### config.mk
export PLATFORM = asap7
export DESIGN_NAME = rf_wr_arb
export DESIGN_NICKNAME = d
export VERILOG_FILES = /design/src/rtl/rf_arb_pkg.sv /design/src/rtl/rf_arb_fifo.sv /design/src/rtl/rf_wr_arb.sv
export SDC_FILE = /design/constraint.sdc
export NUM_CORES = 1
export LEC_CHECK = 0
export ABC_AREA = 0
export BUFFER_PORTS_ARGS = -buffer_cell BUFx2_ASAP7_75t_R
export CORE_MARGIN = 2
export CORE_UTILIZATION = 47
export CORNER = TC
export CTS_CLUSTER_SIZE = 40
export DETAILED_ROUTE_END_ITERATION = 16
export PLACE_DENSITY = 0.78
export SLEW_MARGIN = 40
export SYNTH_ARGS = -nofsm -noshare
export SYNTH_HDL_FRONTEND = slang
export SYNTH_SLANG_ARGS = --single-unit
export TNS_END_PERCENT = 50
### constraint.sdc
# times in ps, capacitances in fF
create_clock -name clk -period 220 [get_ports clk]
set_input_delay 33 -clock clk [delete_from_list [all_inputs] [get_ports clk]]
set_output_delay 33 -clock clk [all_outputs]
set_load 10 [all_outputs]
### src/rtl/rf_arb_pkg.sv
// Shared types and defaults for the register-file write arbiter (rf_wr_arb).
package rf_arb_pkg;

    localparam int unsigned DEF_STARVE_LIMIT = 4;
    // Queued data field width; the arbiter's DATA_WIDTH must not exceed it.
    localparam int unsigned MAX_DATA_WIDTH   = 32;
    localparam int unsigned REG_ADDR_WIDTH   = 5;

    typedef enum logic [1:0] {
        ST_IDLE  = 2'd0,
        ST_PEND  = 2'd1,
        ST_DRAIN = 2'd2
    } arb_state_e;

    typedef struct packed {
        logic [REG_ADDR_WIDTH-1:0] rd;
        logic [MAX_DATA_WIDTH-1:0] data;
    } lu_entry_t;

endpackage

### src/rtl/rf_arb_fifo.sv
// In-order queue of pending long-latency results, with occupancy count and
// full/empty flags; storage and read pointer are exposed for the hazard scoreboard.
module rf_arb_fifo
    import rf_arb_pkg::*;
#(
    parameter  int unsigned DEPTH = 2,
    localparam int unsigned PTR_W = $clog2(DEPTH),
    localparam int unsigned CNT_W = $clog2(DEPTH + 1)
) (
    input  logic                   clk,
    input  logic                   rst,
    input  logic                   push,
    input  lu_entry_t              push_entry,
    input  logic                   pop,
    output lu_entry_t              head,
    output lu_entry_t [DEPTH-1:0]  entries,
    output logic      [PTR_W-1:0]  rd_ptr,
    output logic      [CNT_W-1:0]  count,
    output logic                   full,
    output logic                   empty
);

    lu_entry_t [DEPTH-1:0] mem;
    logic      [PTR_W-1:0] wr_ptr;
    logic                  do_push;
    logic                  do_pop;

    assign full    = (count == CNT_W'(DEPTH));
    assign empty   = (count == '0);
    assign do_push = push && !full;
    assign do_pop  = pop && !empty;

    // NOTE: storage has no reset; the count alone decides which slots are live.
    always_ff @(posedge clk) begin
        if (do_push) begin
            mem[wr_ptr] <= push_entry;
        end
    end

    // NOTE: registers use non-blocking assignments so every update sees pre-edge values.
    always_ff @(posedge clk or posedge rst) begin
        if (rst) begin
            wr_ptr <= '0;
            rd_ptr <= '0;
            count  <= '0;
        end else begin
            // Power-of-two depth lets the pointers wrap by natural overflow.
            if (do_push) begin
                wr_ptr <= wr_ptr + 1'b1;
            end
            if (do_pop) begin
                rd_ptr <= rd_ptr + 1'b1;
            end
            case ({do_push, do_pop})
                2'b10:   count <= count + 1'b1;
                2'b01:   count <= count - 1'b1;
                default: count <= count;
            endcase
        end
    end

    assign head    = mem[rd_ptr];
    assign entries = mem;

endmodule

### src/rtl/rf_wr_arb.sv
// Register-file write-port arbiter between the pipeline writeback and a queue of
// long-latency results. Optional starvation guard: define RF_ARB_STARVE_GUARD_EN.
module rf_wr_arb
    import rf_arb_pkg::*;
#(
    parameter int unsigned DATA_WIDTH   = 32,
    parameter int unsigned FIFO_DEPTH   = 2,
    parameter int unsigned STARVE_LIMIT = DEF_STARVE_LIMIT
) (
    input  logic                  clk,
    input  logic                  rst,
    input  logic                  reg_wew,
    input  logic [4:0]            rdw,
    input  logic [DATA_WIDTH-1:0] result,
    input  logic                  lu_valid,
    input  logic [4:0]            lu_rd,
    input  logic [DATA_WIDTH-1:0] lu_data,
    output logic                  lu_ready,
    output logic                  rf_we,
    output logic [4:0]            rf_rd,
    output logic [DATA_WIDTH-1:0] rf_wdata,
    output logic                  pipe_stall,
    output logic [31:0]           lu_busy
);

    localparam int unsigned PTR_W = $clog2(FIFO_DEPTH);
    localparam int unsigned CNT_W = $clog2(FIFO_DEPTH + 1);

    lu_entry_t                  push_entry;
    lu_entry_t                  head;
    lu_entry_t [FIFO_DEPTH-1:0] entries;
    logic      [PTR_W-1:0]      rd_ptr;
    logic      [PTR_W-1:0]      slot_off;
    logic      [CNT_W-1:0]      count;
    logic                       full;
    logic                       empty;
    logic                       push;
    logic                       pop;
    logic                       drain;
    logic                       grant_valid;

    // Acceptance depends only on the registered count, never on this cycle's pop.
    assign lu_ready = !full;
    assign push     = lu_valid && lu_ready;

    always_comb begin
        push_entry.rd   = lu_rd;
        push_entry.data = MAX_DATA_WIDTH'(lu_data);
    end

    rf_arb_fifo #(
        .DEPTH (FIFO_DEPTH)
    ) u_fifo (
        .clk        (clk),
        .rst        (rst),
        .push       (push),
        .push_entry (push_entry),
        .pop        (pop),
        .head       (head),
        .entries    (entries),
        .rd_ptr     (rd_ptr),
        .count      (count),
        .full       (full),
        .empty      (empty)
    );

`ifdef RF_ARB_STARVE_GUARD_EN
    localparam int unsigned          WAIT_W    = $clog2(STARVE_LIMIT + 1);
    localparam logic [WAIT_W-1:0]    WAIT_MAX  = WAIT_W'(STARVE_LIMIT);
    localparam logic [WAIT_W-1:0]    WAIT_TRIP = WAIT_W'(STARVE_LIMIT - 1);

    arb_state_e        state;
    logic [WAIT_W-1:0] wait_cnt;
    logic              blocked;
    logic              last_pop;

    assign drain    = (state == ST_DRAIN);
    assign blocked  = (state == ST_PEND) && reg_wew;
    assign last_pop = pop && !push && (count == CNT_W'(1));

    // pipe_stall is a registered image of "next state is DRAIN"; the async
    // reset clears it together with the state.
    always_ff @(posedge clk or posedge rst) begin
        if (rst) begin
            state      <= ST_IDLE;
            wait_cnt   <= '0;
            pipe_stall <= 1'b0;
        end else begin
            pipe_stall <= 1'b0;

            if (pop) begin
                wait_cnt <= '0;
            end else if (blocked && wait_cnt != WAIT_MAX) begin
                wait_cnt <= wait_cnt + 1'b1;
            end

            case (state)
                ST_IDLE: begin
                    if (push) begin
                        state <= ST_PEND;
                    end
                end
                ST_PEND: begin
                    if (last_pop) begin
                        state <= ST_IDLE;
                    end else if (blocked && wait_cnt == WAIT_TRIP) begin
                        state      <= ST_DRAIN;
                        pipe_stall <= 1'b1;
                    end
                end
                ST_DRAIN: begin
                    state <= last_pop ? ST_IDLE : ST_PEND;
                end
                default: begin
                    state <= ST_IDLE;
                end
            endcase
        end
    end
`else
    assign drain      = 1'b0;
    assign pipe_stall = 1'b0;
`endif

    // NOTE: every output of this block gets a default first, so no latch can form.
    always_comb begin
        pop         = 1'b0;
        grant_valid = 1'b0;
        rf_rd       = '0;
        rf_wdata    = '0;
        if (!drain && reg_wew) begin
            grant_valid = 1'b1;
            rf_rd       = rdw;
            rf_wdata    = result;
        end else if (!empty) begin
            pop         = 1'b1;
            grant_valid = 1'b1;
            rf_rd       = head.rd;
            rf_wdata    = DATA_WIDTH'(head.data);
        end
    end

    // x0 writes still pop their queue slot but never reach the register file.
    assign rf_we = grant_valid && (rf_rd != '0);

    // Scoreboard is rebuilt from live slots, so a bit stays set while any
    // queued entry still targets that register.
    always_comb begin
        lu_busy  = '0;
        slot_off = '0;
        for (int i = 0; i < FIFO_DEPTH; i++) begin
            slot_off = PTR_W'(i) - rd_ptr;
            if (CNT_W'(slot_off) < count) begin
                lu_busy[entries[i].rd] = 1'b1;
            end
        end
        lu_busy[0] = 1'b0;
    end

endmodule

== Yosys cells after proc, flatten, opt, wreduce, memory -nomap -nowiden ==
Index checks and enable logic that the tools add are counted.
Word-level totals
  register bits: 78
  bits of input ports: 78
  output and inout bits: 72
  logic and storage cells: 57
Cells by class
  add/sub/neg operators: 6
  $lt $le $gt $ge: 9
  equal/unequal tests: 3
  multiplexer cells: 19
  bitwise gates (word level): 1
  reduce and logical (&&, ||, !) cells: 12
Operators with widths (count)
  2-to-1 mux 32 bit: 4
  2-to-1 mux 37 bit: 3
  bitwise mux 74 bit: 1
  demux 37 bit (select 1 bit): 1
  bitwise OR 32 bit: 1
  < comparator 5 x 6 -> 1 bit, second input constant: 2
  demux 1 bit (select 5 bit): 2
  >= comparator 5 x 1 -> 1 bit, second input constant: 2
  2-to-1 mux 5 bit: 2
  logical AND 1 bit: 7
  2-to-1 mux 1 bit: 5
  nonzero test 5 bit: 1
  == test 2 bit, second input constant: 2
  < comparator 1 x 2 -> 1 bit: 2
  < comparator 1 x 2 -> 1 bit, second input constant: 2
  one-hot mux 2 bit (2 select lines): 1
  adder 1 bit, second input constant: 2
  adder 2 x 1 -> 2 bit, second input constant: 1
  == test 2 x 1 -> 1 bit, second input constant: 1
  zero test 1 bit: 2
  zero test 2 bit: 1
  nonzero test 2 bit: 1
  subtractor 1 bit, first input constant: 2
  subtractor 2 x 1 -> 2 bit, second input constant: 1
  >= comparator 1 bit, second input constant: 1

== Depth between registers and ports, before layout ==
Gate-level depths: netlist of run 1.
  depth after elaboration: 7
  gate-level depth with buffers: 6

== Modules after synthesis ==
Synthesis of run 1 repeated with hierarchy kept, for this count alone.
Second synthesis, totals
  cells, all modules: 544
  area, all modules: 65.916 sq um
Modules (own cells, without submodules)
  rf_arb_fifo: instances 1, cells each 423, area each 52.896 sq um
  rf_wr_arb: instances 1, cells each 121, area each 13.020 sq um

== Least setup slack after synthesis of run 1 ==
OpenSTA, ideal clock, no wires.
  path kind: reg2out
  from: reg u_fifo.count[0]
  to: out rf_we
  arrival time: 300.6 ps
  slack: -113.6 ps
  cell stages (with the launch flop): 6
  cells stage by stage: DFFASRHQNx1 > AOI21x1 > BUFx6f > OA211x2 > AO21x1 > OR5x1
Between the ends
  cells in the longest elaborated chain, start to end: 5
Ends and longest elaborated chain
  start: declaration: RTL line rf_arb_fifo.sv:18  | output logic [CNT_W-1:0] count,
  start signal: assignment: RTL line rf_arb_fifo.sv:55  | 2'b10: count <= count + 1'b1;
  start signal: assignment: RTL line rf_arb_fifo.sv:56  | 2'b01: count <= count - 1'b1;
  start signal: assignment: RTL line rf_arb_fifo.sv:57  | default: count <= count;
  zero test 2 bit: RTL line rf_arb_fifo.sv:29  | assign empty = (count == '0);
  2-to-1 mux 5 bit: RTL line rf_wr_arb.sv:135  | end else if (!empty) begin
  2-to-1 mux 5 bit: RTL line rf_wr_arb.sv:131  | if (!drain && reg_wew) begin
  net rf_rd[3]: RTL line rf_wr_arb.sv:20  | output logic [4:0] rf_rd,
  nonzero test 5 bit: RTL line rf_wr_arb.sv:144  | assign rf_we = grant_valid && (rf_rd != '0);
  logical AND 1 bit: RTL line rf_wr_arb.sv:144
  end: declaration: RTL line rf_wr_arb.sv:19  | output logic rf_we,
The timed path passes the listed nets, and every way through them passes these cells.

== Worst setup path in the final report of run 1 ==
  from: reg u_fifo.rd_ptr
  to: out rf_we
Between the ends
  cells in the longest elaborated chain, start to end: 6
Ends and longest elaborated chain
  start: declaration: RTL line rf_arb_fifo.sv:17  | output logic [PTR_W-1:0] rd_ptr,
  start signal: assignment: RTL line rf_arb_fifo.sv:52  | rd_ptr <= rd_ptr + 1'b1;
  2-to-1 mux 37 bit (implied by the code) (2 in a row): RTL line rf_arb_fifo.sv:62  | assign head = mem[rd_ptr];
  2-to-1 mux 5 bit: RTL line rf_wr_arb.sv:135
  2-to-1 mux 5 bit: RTL line rf_wr_arb.sv:131
  nonzero test 5 bit: RTL line rf_wr_arb.sv:144
  logical AND 1 bit: RTL line rf_wr_arb.sv:144
No other way between the ends. The select of a mux whose other input is x is not followed.

==> reports/metrics.cfg, run 1 <==
[run_status]
status = complete, but fails checks
violations = negative setup slack

[critical_path]
crit_fanout = 6
cp.required_ps = 187
r2r-end = u_fifo.entries[29]$_DFFE_PP_
r2r_cells = 8
critPathLaunchType = register
r2r-start = u_fifo.count[0]$_DFFE_PP0P_
critical_path_class = register to output port
crit_arrival_ps = 318
ff2ff_setup_slack_ps = -51
setup.worst_path.end_class = output port

[power_and_ir_drop]
power_density_nw_per_um2 = 36500
p_sw_uw = 1420
p_sw_frac = 0.418
power_frac_comb = 0.611
clkPwrFrac = 0.092
irDropWorstVdd_mv = 19.5
p_int_uw = 1970
p_seq_frac = 0.298
p_leak_uw = 0.0936

[hold_path]
min_delay_path_depth = 3
hold_start = lu_data[17]
worstHoldEndpoint = u_fifo.entries[17]$_DFFE_PP_
min-delay-path-class = input port to register

[placement]
place_ws_ps = -65.2
io_buffer_count = 147
dpl_cell_area_um2 = 74.0
dp_hpwl_um = 1160
gp_congestion = 0.552

[detailed_routing]
route.detailed.drc = 0
drt-wirelength-per-cell_um = 2.39
wl_um = 1870
drtIter0Drc = 151
via_count = 5503
avgViaCountPerCell = 7.03
route.m4.wl_um = 226
routed-wl-m3_um = 897
antenna_left = 0
wl_m2_um = 629
first_pass_iters = 3

[logic_synthesis]
yosys_register_bits = 78
yosysSeqAreaShare = 0.394
yosys_warnings = 1
syn-cell-area_um2 = 58.6
synth_cell_types = 21
syn_inst = 465
syn_avg_cell_area_um2 = 0.126

[cts]
cts_buffers = 9
path_clk_slew_ps = 27
htreeDepth = 3
clock_sinks = 78
clock-root-buffer = BUFx4
clk_path_buf_depth = 2
cts_tree = built
clk_latency_ps = 65

[sta]
worst_pin_slew_ps = 63.1
clock_skew_ps = 5.49
hold_violations = 0
fmax_ghz = 2.85
finalSetupTns_ps = -10501
holdWs_ps = 5.20
rsz0062_at_grt = yes
postLayoutSetupSlackWorst_ps = -131
layout_min_cycle_time_ps = 351
slew_viol_final = 0
slew_headroom = 0.803
setup_viol = 147
min_period_over_period = 1.60

[die]
placementRows = 40
coreArea_um2 = 120
initial_utilization = 0.490
die_height_um = 15.2
die_w_um = 15.2
io_pins = 150
dieArea_um2 = 230

[global_routing]
grt_first_pass_wirelength_um = 2620
grt_pass1_vias = 5132
grt.total_usage = 0.0874
grt_max_degree = 37
grt_overflow = 0

[final_layout]
final_cell_mix = BUFx2 (121), BUFx6f (92), AO21x1 (78)
drive_gt1_frac = 0.550
area_growth_pct = 58.1
utilization = 0.775
final-seq-area_um2 = 23.1
multi_input_area_um2 = 35.2
fill_cells = 491
layout.cells.most_common = BUFx2
nets = 776
n_antenna_cell = 0
design_area_um2 = 92.7

[run]
cap_violations = 0

-- cells in the mapped netlist (all sizes together) --
cell type | n | area [µm²]
NOR2 | 75 | 6.56
OA211 | 7 | 0.816
XNOR2 | 1 | 0.160
TIEHI | 1 | 0.0437
DFFHQN | 74 | 21.6
AO21 | 83 | 7.29
NAND2 | 72 | 6.30
OAI21 | 2 | 0.233
AOI21 | 2 | 0.233
DFFASRHQN | 4 | 1.52
BUF | 36 | 2.89
OR5 | 1 | 0.117
AO22 | 31 | 4.07
AND3 | 25 | 2.19
INV | 17 | 0.744
AO32 | 33 | 3.85
TIELO | 1 | 0.0437
-- power by group through the flow --
stage                     clock network [µW]  logic (µW)  registers (µW)
after floorplan                            0        1260            1000
after global placement                     0        1520             990
after detailed placement                   0        1530             996
after CTS                                310        1750             977
after global routing                     325        2130            1020
final                                    310        2070            1010
-- stage by stage --
stage / power [µW] / instances
after CTS: 3040 / 763
final: 3380 / 783
after detailed placement: 2520 / 695
after global routing: 3480 / 783
after floorplan: 2260 / 469
after global placement: 2510 / 695
-- critical path, cell delays in order (launching register included) --
cell and delay, ps:
DFFASRHQNx1 72, BUFx6f 27, NAND2x1 8, OA211x2 35, AO21x1 26, OR5x2 58, BUFx6f 25
-- kinds of logic after synthesis --
kind of cell	after synthesis	synth area share
AO/OA/AOI/OAI	158	0.281
XOR/XNOR	1	0.00274
buffers and inverters	53	0.0619
flip-flops	78	0.394
other	2	0.00149
AND/OR/NAND/NOR	173	0.259
-- metal layers --
metal,global-route usage,up-vias
M7,0,-
M6,0,0
M5,0.0430,2
M4,0.0343,104
M3,0.172,426
M2,0.179,2878
M1,-,2093
-- cell type report --
class | instances | share of cell area
clock buffer | 13 | 0.0189
clock inverter | 3 | 0.00283
inverter | 17 | 0.00928
multi-input combinational | 332 | 0.379
sequential | 78 | 0.249
tap | 80 | 0.0252
tie | 6 | 0.00283
timing repair buffer | 254 | 0.313
-- state kept, by name, indices dropped and copies added, names as in the netlist --
signal and cells:
u_fifo.wr_ptr 1, u_fifo.entries 74, u_fifo.count 2, u_fifo.rd_ptr 1
-- worst max path at each step --
stage                                           start          end  slack [ps]  cells past startpoint
after CTS                   u_fifo.rd_ptr$_DFFE_PP0P_        rf_we        -128                      6
final                       u_fifo.rd_ptr$_DFFE_PP0P_        rf_we        -131                      6
after global placement    u_fifo.count[0]$_DFFE_PP0P_  lu_busy[19]         -63                      6
after floorplan           u_fifo.count[0]$_DFFE_PP0P_        rf_we         -93                      5
after detailed placement  u_fifo.count[0]$_DFFE_PP0P_   lu_busy[2]         -65                      6
after global routing        u_fifo.rd_ptr$_DFFE_PP0P_        rf_we        -142                      6
-- repair_timing --
item / CTS / global route
gates resized for setup: 208 / 102
pin swaps: 9 / 68
gates cloned: 7 / 8
hold buffers: 40 / 1
setup buffers: 5 / 11
endpoints found under the hold margin: 79 / 1
endpoints found under the setup margin: 145 / 146
Note: power is estimated with default switching activity, not from simulation.
==> inputs of run 2 (changes only) <==
--- a/config.mk
+++ b/config.mk
@@ -12,6 +12,7 @@
 export CORNER = TC
 export CTS_CLUSTER_SIZE = 40
 export DETAILED_ROUTE_END_ITERATION = 16
+export GPL_TIMING_DRIVEN = 0
 export PLACE_DENSITY = 0.78
 export SLEW_MARGIN = 40
 export SYNTH_ARGS = -nofsm -noshare
==> run 2 against run 1 <==
  * The run still ends with negative setup slack unresolved
  * First-iteration DRC count is 46% lower
  * Clock power about the same
  * Largest cell class unchanged
  * Total power fell by 3.8%
  * Core utilization fell by 1.6 points
  * Wire length decreased by 0.91%
  * Hold slack worse by 2.1 ps
  * Largest power group unchanged
  * Clock skew is 1.5 ps lower
==> reports/metrics.cfg, run 2 (same netlist as run 1, synthesis figures left out) <==
[detailed_routing]
route.detailed.drc = 0  ; unchanged
antenna_left = 0  ; unchanged
wl_um = 1860  ; -0.91%
drt-wirelength-per-cell_um = 2.37  ; -0.91%
avgViaCountPerCell = 6.97  ; -0.89%
via_count = 5454  ; -0.89%
first_pass_iters = 3  ; unchanged
drtIter0Drc = 81  ; -46%

[sta]
fmax_ghz = 2.78  ; -2.4%
slew_viol_final = 0  ; unchanged
clock_skew_ps = 3.95  ; -1.54 ps
worst_pin_slew_ps = 67.9  ; +4.81 ps
layout_min_cycle_time_ps = 359  ; +8.48 ps
min_period_over_period = 1.63  ; +0.0385
hold_violations = 0  ; unchanged
rsz0062_at_grt = yes
finalSetupTns_ps = -10300  ; +201 ps
postLayoutSetupSlackWorst_ps = -139  ; -8.48 ps
slew_headroom = 0.788  ; -0.0150
setup_viol = 145  ; -1.4%

[cts]
htreeDepth = 3  ; unchanged
clk_latency_ps = 64  ; about the same
path_clk_slew_ps = 25  ; -2 ps
clock-root-buffer = BUFx4
clk_path_buf_depth = 2  ; unchanged
clock_sinks = 78  ; unchanged
cts_buffers = 9  ; unchanged
cts_tree = built

[final_layout]
area_growth_pct = 54.9
design_area_um2 = 90.8  ; -2.0%
final_cell_mix = BUFx2 (127), BUFx6f (92), AO21x1 (77)
utilization = 0.760  ; -0.0157
n_antenna_cell = 0  ; unchanged
nets = 776  ; unchanged
layout.cells.most_common = BUFx2
largest_reg_flops = 74  ; unchanged
fill_cells = 530  ; +7.9%
drive_gt1_frac = 0.516  ; -0.0341

[placement]
place_ws_ps = -92.1  ; -27.0 ps
dp_hpwl_um = 1250  ; +7.4%
dpl_cell_area_um2 = 73.6  ; -0.57%
gp_congestion = 0.549  ; -0.51%
io_buffer_count = 146  ; -0.68%

[power_and_ir_drop]
power_frac_comb = 0.595  ; -0.016
power_density_nw_per_um2 = 35800  ; -1.8%
clkPwrFrac = 0.096  ; +0.004
p_sw_frac = 0.416  ; -0.00258
p_leak_uw = 0.0907  ; -3.1%
finalPower_uw = 3250  ; -3.8%
p_seq_frac = 0.309  ; +0.011
irDropWorstVdd_mv = 18.1  ; -7.0%
p_sw_uw = 1350  ; -4.3%
p_int_uw = 1900  ; -3.3%

[critical_path]
setup.worst_path.end_class = output port
critPathLaunchType = register
slowest_delay_ps = 67  ; -4 ps
cp.required_ps = 187  ; about the same
critical_path_class = register to output port
crit_chain = BUFx2 > NAND2x1 > OA211x2 > AO21x2 > OR5x2 > BUFx6f
crit_fanout = 4  ; -2
crit_arrival_ps = 326  ; +8 ps
slowest_stage = DFFASRHQNx1

[global_routing]
grt_overflow = 0  ; unchanged
grt_first_pass_wirelength_um = 2680  ; +2.1%
grt.total_usage = 0.0902  ; +0.00275
grt_max_degree = 14  ; -62%
grt_pass1_vias = 5129  ; -0.058%

[run]
cap_violations = 0  ; unchanged

[die]
coreArea_um2 = 120  ; unchanged
io_pins = 150  ; unchanged
die_w_um = 15.2  ; unchanged
dieArea_um2 = 230  ; unchanged
die_height_um = 15.2  ; unchanged
initial_utilization = 0.490  ; unchanged
placementRows = 40  ; unchanged

[run_status]
violations = negative setup slack
status = complete, but fails checks

[hold_path]
min-delay-path-class = input port to async pin

## run 2: worst max-delay path, delay by kind of cell (launching register included)
family | cells | cell delay, ps
buffers and inverters | 2 | 57
DFF | 1 | 67
AOI/OAI and AO/OA | 2 | 66
and+or+nand+nor | 2 | 69
## run 2: worst paths after layout
check | cells past startpoint | slack (ps) | start | endpoint
setup / recovery | 6 | -139 | u_fifo.rd_ptr$_DFFE_PP0P_ | rf_we
hold / removal | 4 | 3 | rst | u_fifo.count[0]$_DFFE_PP0P_
setup reg to reg | 9 | -46 | u_fifo.count[0]$_DFFE_PP0P_ | u_fifo.entries[63]$_DFFE_PP_
hold reg to reg | 2 | 71 | u_fifo.entries[43]$_DFFE_PP_ | u_fifo.entries[43]$_DFFE_PP_
max in group asynchronous | 4 | 200 | rst | u_fifo.wr_ptr$_DFFE_PP0P_
min in group clk | 3 | 4 | lu_data[17] | u_fifo.entries[17]$_DFFE_PP_
## run 2: power groups by stage
stage | Clock (µW) | Sequential (µW) | Combinational, µW
after floorplan | 0 | 1000 | 1260
after global placement | 0 | 1020 | 1480
after detailed placement | 0 | 1020 | 1490
after CTS | 310 | 1000 | 1770
after global routing | 324 | 1020 | 2000
final | 311 | 1010 | 1940
## run 2: layout make-up
type,count,area (µm²),share of cell area
repair buffers,218,22.8,0.251
well taps,80,2.33,0.0257
clock buffers,13,1.75,0.0193
tie cells,6,0.262,0.00289
plain buffers,36,5.47,0.0602
clock inverters,3,0.262,0.00289
multi-input cells,332,34.0,0.374
flip-flops and latches,78,23.1,0.254
inverters,17,0.919,0.0101
## run 2: per-stage QoR
stage	hold WS, ps	std cells
3_3_place_gp	40.0	695
3_5_place_dp	40.9	695
4_1_cts	0.826	764
6_report	3.08	783
2_1_floorplan	20.5	469
5_1_grt	0.578	783
## run 2: timing repair
action                     4_1_cts  5_1_grt
gates resized for setup        251       72
setup endpoints to repair      145      146
hold buffers                    40        0
pin swaps                       19        5
hold endpoints to repair        79        0
setup buffers                    9       10
cloned                           4        9
## run 2: layer usage
layer,vias up,share of wire,routed length [µm],GRT usage
M3,408,0.49,903,0.178
M7,-,0,0,0
M2,2863,0.34,627,0.184
M4,90,0.12,217,0.0407
M1,2093,-,-,-
M5,0,0.059,109,0.0393
M6,0,0,0,0
==> inputs of run 3 (changes only) <==
--- a/config.mk
+++ b/config.mk
@@ -10,6 +10,7 @@
 export CORE_MARGIN = 2
 export CORE_UTILIZATION = 47
 export CORNER = TC
+export CTS_BUF_LIST = BUFx8_ASAP7_75t_R BUFx16f_ASAP7_75t_R
 export CTS_CLUSTER_SIZE = 40
 export DETAILED_ROUTE_END_ITERATION = 16
 export GPL_TIMING_DRIVEN = 0
==> run 3 against run 2 <==
  * The flow still finishes with violations (negative setup slack)
  * Critical path depth is the same
  * Flip-flop and latch count is the same
  * Total power grew 0.60%
  * Worst setup slack gained 15 ps
  * Maximum frequency grew 4.4%
  * Critical endpoint unchanged
  * Cell area shrank 0.63%
  * Sequential share of layout area grew 0.16 points
  * Sequential power is essentially flat
  * Combinational power shrank 2%
  * Clock power grew 14%
  * Register-to-register slack is essentially flat
==> reports/metrics.cfg, run 3 (same netlist as run 1, synthesis figures left out) <==
[run_status]
status = complete, but fails checks
violations = negative setup slack

[final_layout]
final_cell_mix = BUFx2 (113), BUFx6f (91), AO21x1 (77)
area_growth_pct = 53.9
nets = 760  ; -2.1%
fill_cells = 521  ; -1.7%
largest_reg_flops = 74  ; unchanged
utilization = 0.755  ; -0.00476
stdcell_count = 767  ; -2.0%
layout.cells.most_common = BUFx2
drive_gt1_frac = 0.508  ; -0.00835
n_antenna_cell = 0  ; unchanged
design_area_um2 = 90.3  ; -0.63%

[power_and_ir_drop]
p_leak_uw = 0.0907  ; about the same
power_density_nw_per_um2 = 36300  ; +1.2%
p_seq_frac = 0.310  ; about the same
clkPwrFrac = 0.108  ; +0.012
irDropWorstVdd_mv = 17.8  ; -1.9%
p_sw_uw = 1350  ; -0.37%
power_frac_comb = 0.582  ; -0.013
p_sw_frac = 0.412  ; -0.00399
p_int_uw = 1930  ; +1.3%

[die]
placementRows = 40  ; unchanged
die_w_um = 15.2  ; unchanged
coreArea_um2 = 120  ; unchanged
dieArea_um2 = 230  ; unchanged
io_pins = 150  ; unchanged
die_height_um = 15.2  ; unchanged
initial_utilization = 0.490  ; unchanged

[detailed_routing]
drt-wirelength-per-cell_um = 2.35  ; -0.88%
via_count = 5364  ; -1.7%
route.detailed.drc = 0  ; unchanged
wl_m2_um = 598  ; -4.6%
route.m4.wl_um = 228  ; +5.1%
wl_um = 1800  ; -2.9%
avgViaCountPerCell = 6.99  ; +0.40%
antenna_left = 0  ; unchanged
routed-wl-m3_um = 858  ; -5.0%
drtIter0Drc = 80  ; -1.2%
first_pass_iters = 4  ; +1

[cts]
cts_tree = built
clk_path_buf_depth = 2  ; unchanged
clock_sinks = 78  ; unchanged
cts_buffers = 9  ; unchanged
htreeDepth = 3  ; unchanged
clock-root-buffer = BUFx8
clk_latency_ps = 54  ; -10 ps
path_clk_slew_ps = 17  ; -8 ps

[sta]
min_period_over_period = 1.56  ; -0.0694
slew_viol_final = 0  ; unchanged
setup_viol = 145  ; unchanged
fmax_ghz = 2.91  ; +4.4%
clock_skew_ps = 3.39  ; -0.557 ps
worst_pin_slew_ps = 69.0  ; +1.01 ps
slew_headroom = 0.785  ; -0.00316
postLayoutSetupSlackWorst_ps = -124  ; +15.3 ps
rsz0062_at_grt = yes
hold_violations = 0  ; unchanged
layout_min_cycle_time_ps = 344  ; -15.3 ps
finalSetupTns_ps = -9102  ; +1197 ps
holdWs_ps = 1.62  ; -1.47 ps

[critical_path]
setup.worst_path.end_class = output port
critPathLaunchType = register
cp.required_ps = 187  ; about the same
crit_fanout = 5  ; +1
ff2ff_setup_slack_ps = -45  ; about the same
crit_arrival_ps = 311  ; -15 ps
critical_path_class = register to output port

[global_routing]
grt_overflow = 0  ; unchanged
grt_first_pass_wirelength_um = 2620  ; -2.4%
grt_max_degree = 14  ; unchanged
grt.total_usage = 0.0884  ; -0.00176
grt_pass1_vias = 4956  ; -3.4%

[hold_path]
min-delay-path-class = input port to register

[placement]
io_buffer_count = 146  ; unchanged
gp_congestion = 0.549  ; unchanged
dp_hpwl_um = 1250  ; unchanged
dpl_cell_area_um2 = 73.6  ; unchanged
dp.cells = 695  ; unchanged

[run]
cap_violations = 0  ; unchanged

[run 3: changes by cell type in the layout (fill, tap and decap cells not counted), sizes merged]
| cell | change |
|---|---|
| BUF | -18 |
| INV | +2 |
[run 3: final timing paths]
| kind | start | end | cells past startpoint |
|---|---|---|---|
| worst max-delay path | u_fifo.count[1]$_DFFE_PP0P_ | rf_we | 6 |
| worst min-delay path | lu_data[11] | u_fifo.entries[11]$_DFFE_PP_ | 2 |
| worst max register to register | u_fifo.count[0]$_DFFE_PP0P_ | u_fifo.entries[63]$_DFFE_PP_ | 9 |
| worst min register to register | u_fifo.entries[43]$_DFFE_PP_ | u_fifo.entries[43]$_DFFE_PP_ | 2 |
| max in group asynchronous | rst | u_fifo.rd_ptr$_DFFE_PP0P_ | 4 |
| min in group asynchronous | rst | u_fifo.count[0]$_DFFE_PP0P_ | 4 |
[run 3: area by class of cell]
type	count	area, µm²	share of cell area
tie cells	6	0.262	0.00291
clock inverters	5	0.365	0.00404
plain buffers	36	5.60	0.0620
clock buffers	11	2.07	0.0229
inverters	17	0.933	0.0103
well taps	80	2.33	0.0258
flip-flops and latches	78	23.1	0.256
repair buffers	202	21.5	0.238
multi-input cells	332	34.1	0.378
[run 3: routing by layer]
metal	vias to the layer above	track usage	share of wire
M1	2061	-	-
M2	2798	0.178	0.33
M3	407	0.170	0.48
M4	98	0.0439	0.13
M5	0	0.0433	0.065
M6	0	0	0
M7	-	0	0
[run 3: worst max-delay path: stages (launching register included)]
cell         delay (ps)
DFFASRHQNx1          68
AOI21x1              20
BUFx6f               23
OA211x2              37
AO21x2               28
OR5x2                54
BUFx6f               25
[run 3: power groups by stage]
stage	clock, µW	sequential, µW	combinational (µW)
global placement	0	1020	1480
CTS	352	1010	1750
detailed placement	0	1020	1490
finish	353	1020	1900
floorplan	0	1000	1260
global route	366	1030	1970
[run 3: timing repair]
| item | in CTS | in global routing |
|---|---|---|
| hold buffers | 5 | 22 |
| gates resized for setup | 252 | 74 |
| pin swaps | 19 | 6 |
| hold endpoints to repair | 8 | 36 |
| endpoints found under the setup margin | 145 | 146 |
| gates cloned | 4 | 6 |
| setup buffers | 8 | 11 |
[run 3: through the flow]
| step | power [µW] | setup WS [ps] |
|---|---|---|
| after global placement | 2500 | -91.1 |
| after global routing | 3360 | -131 |
| after floorplan | 2260 | -93.2 |
| final | 3270 | -124 |
| after detailed placement | 2510 | -92.1 |
| after CTS | 3110 | -122 |
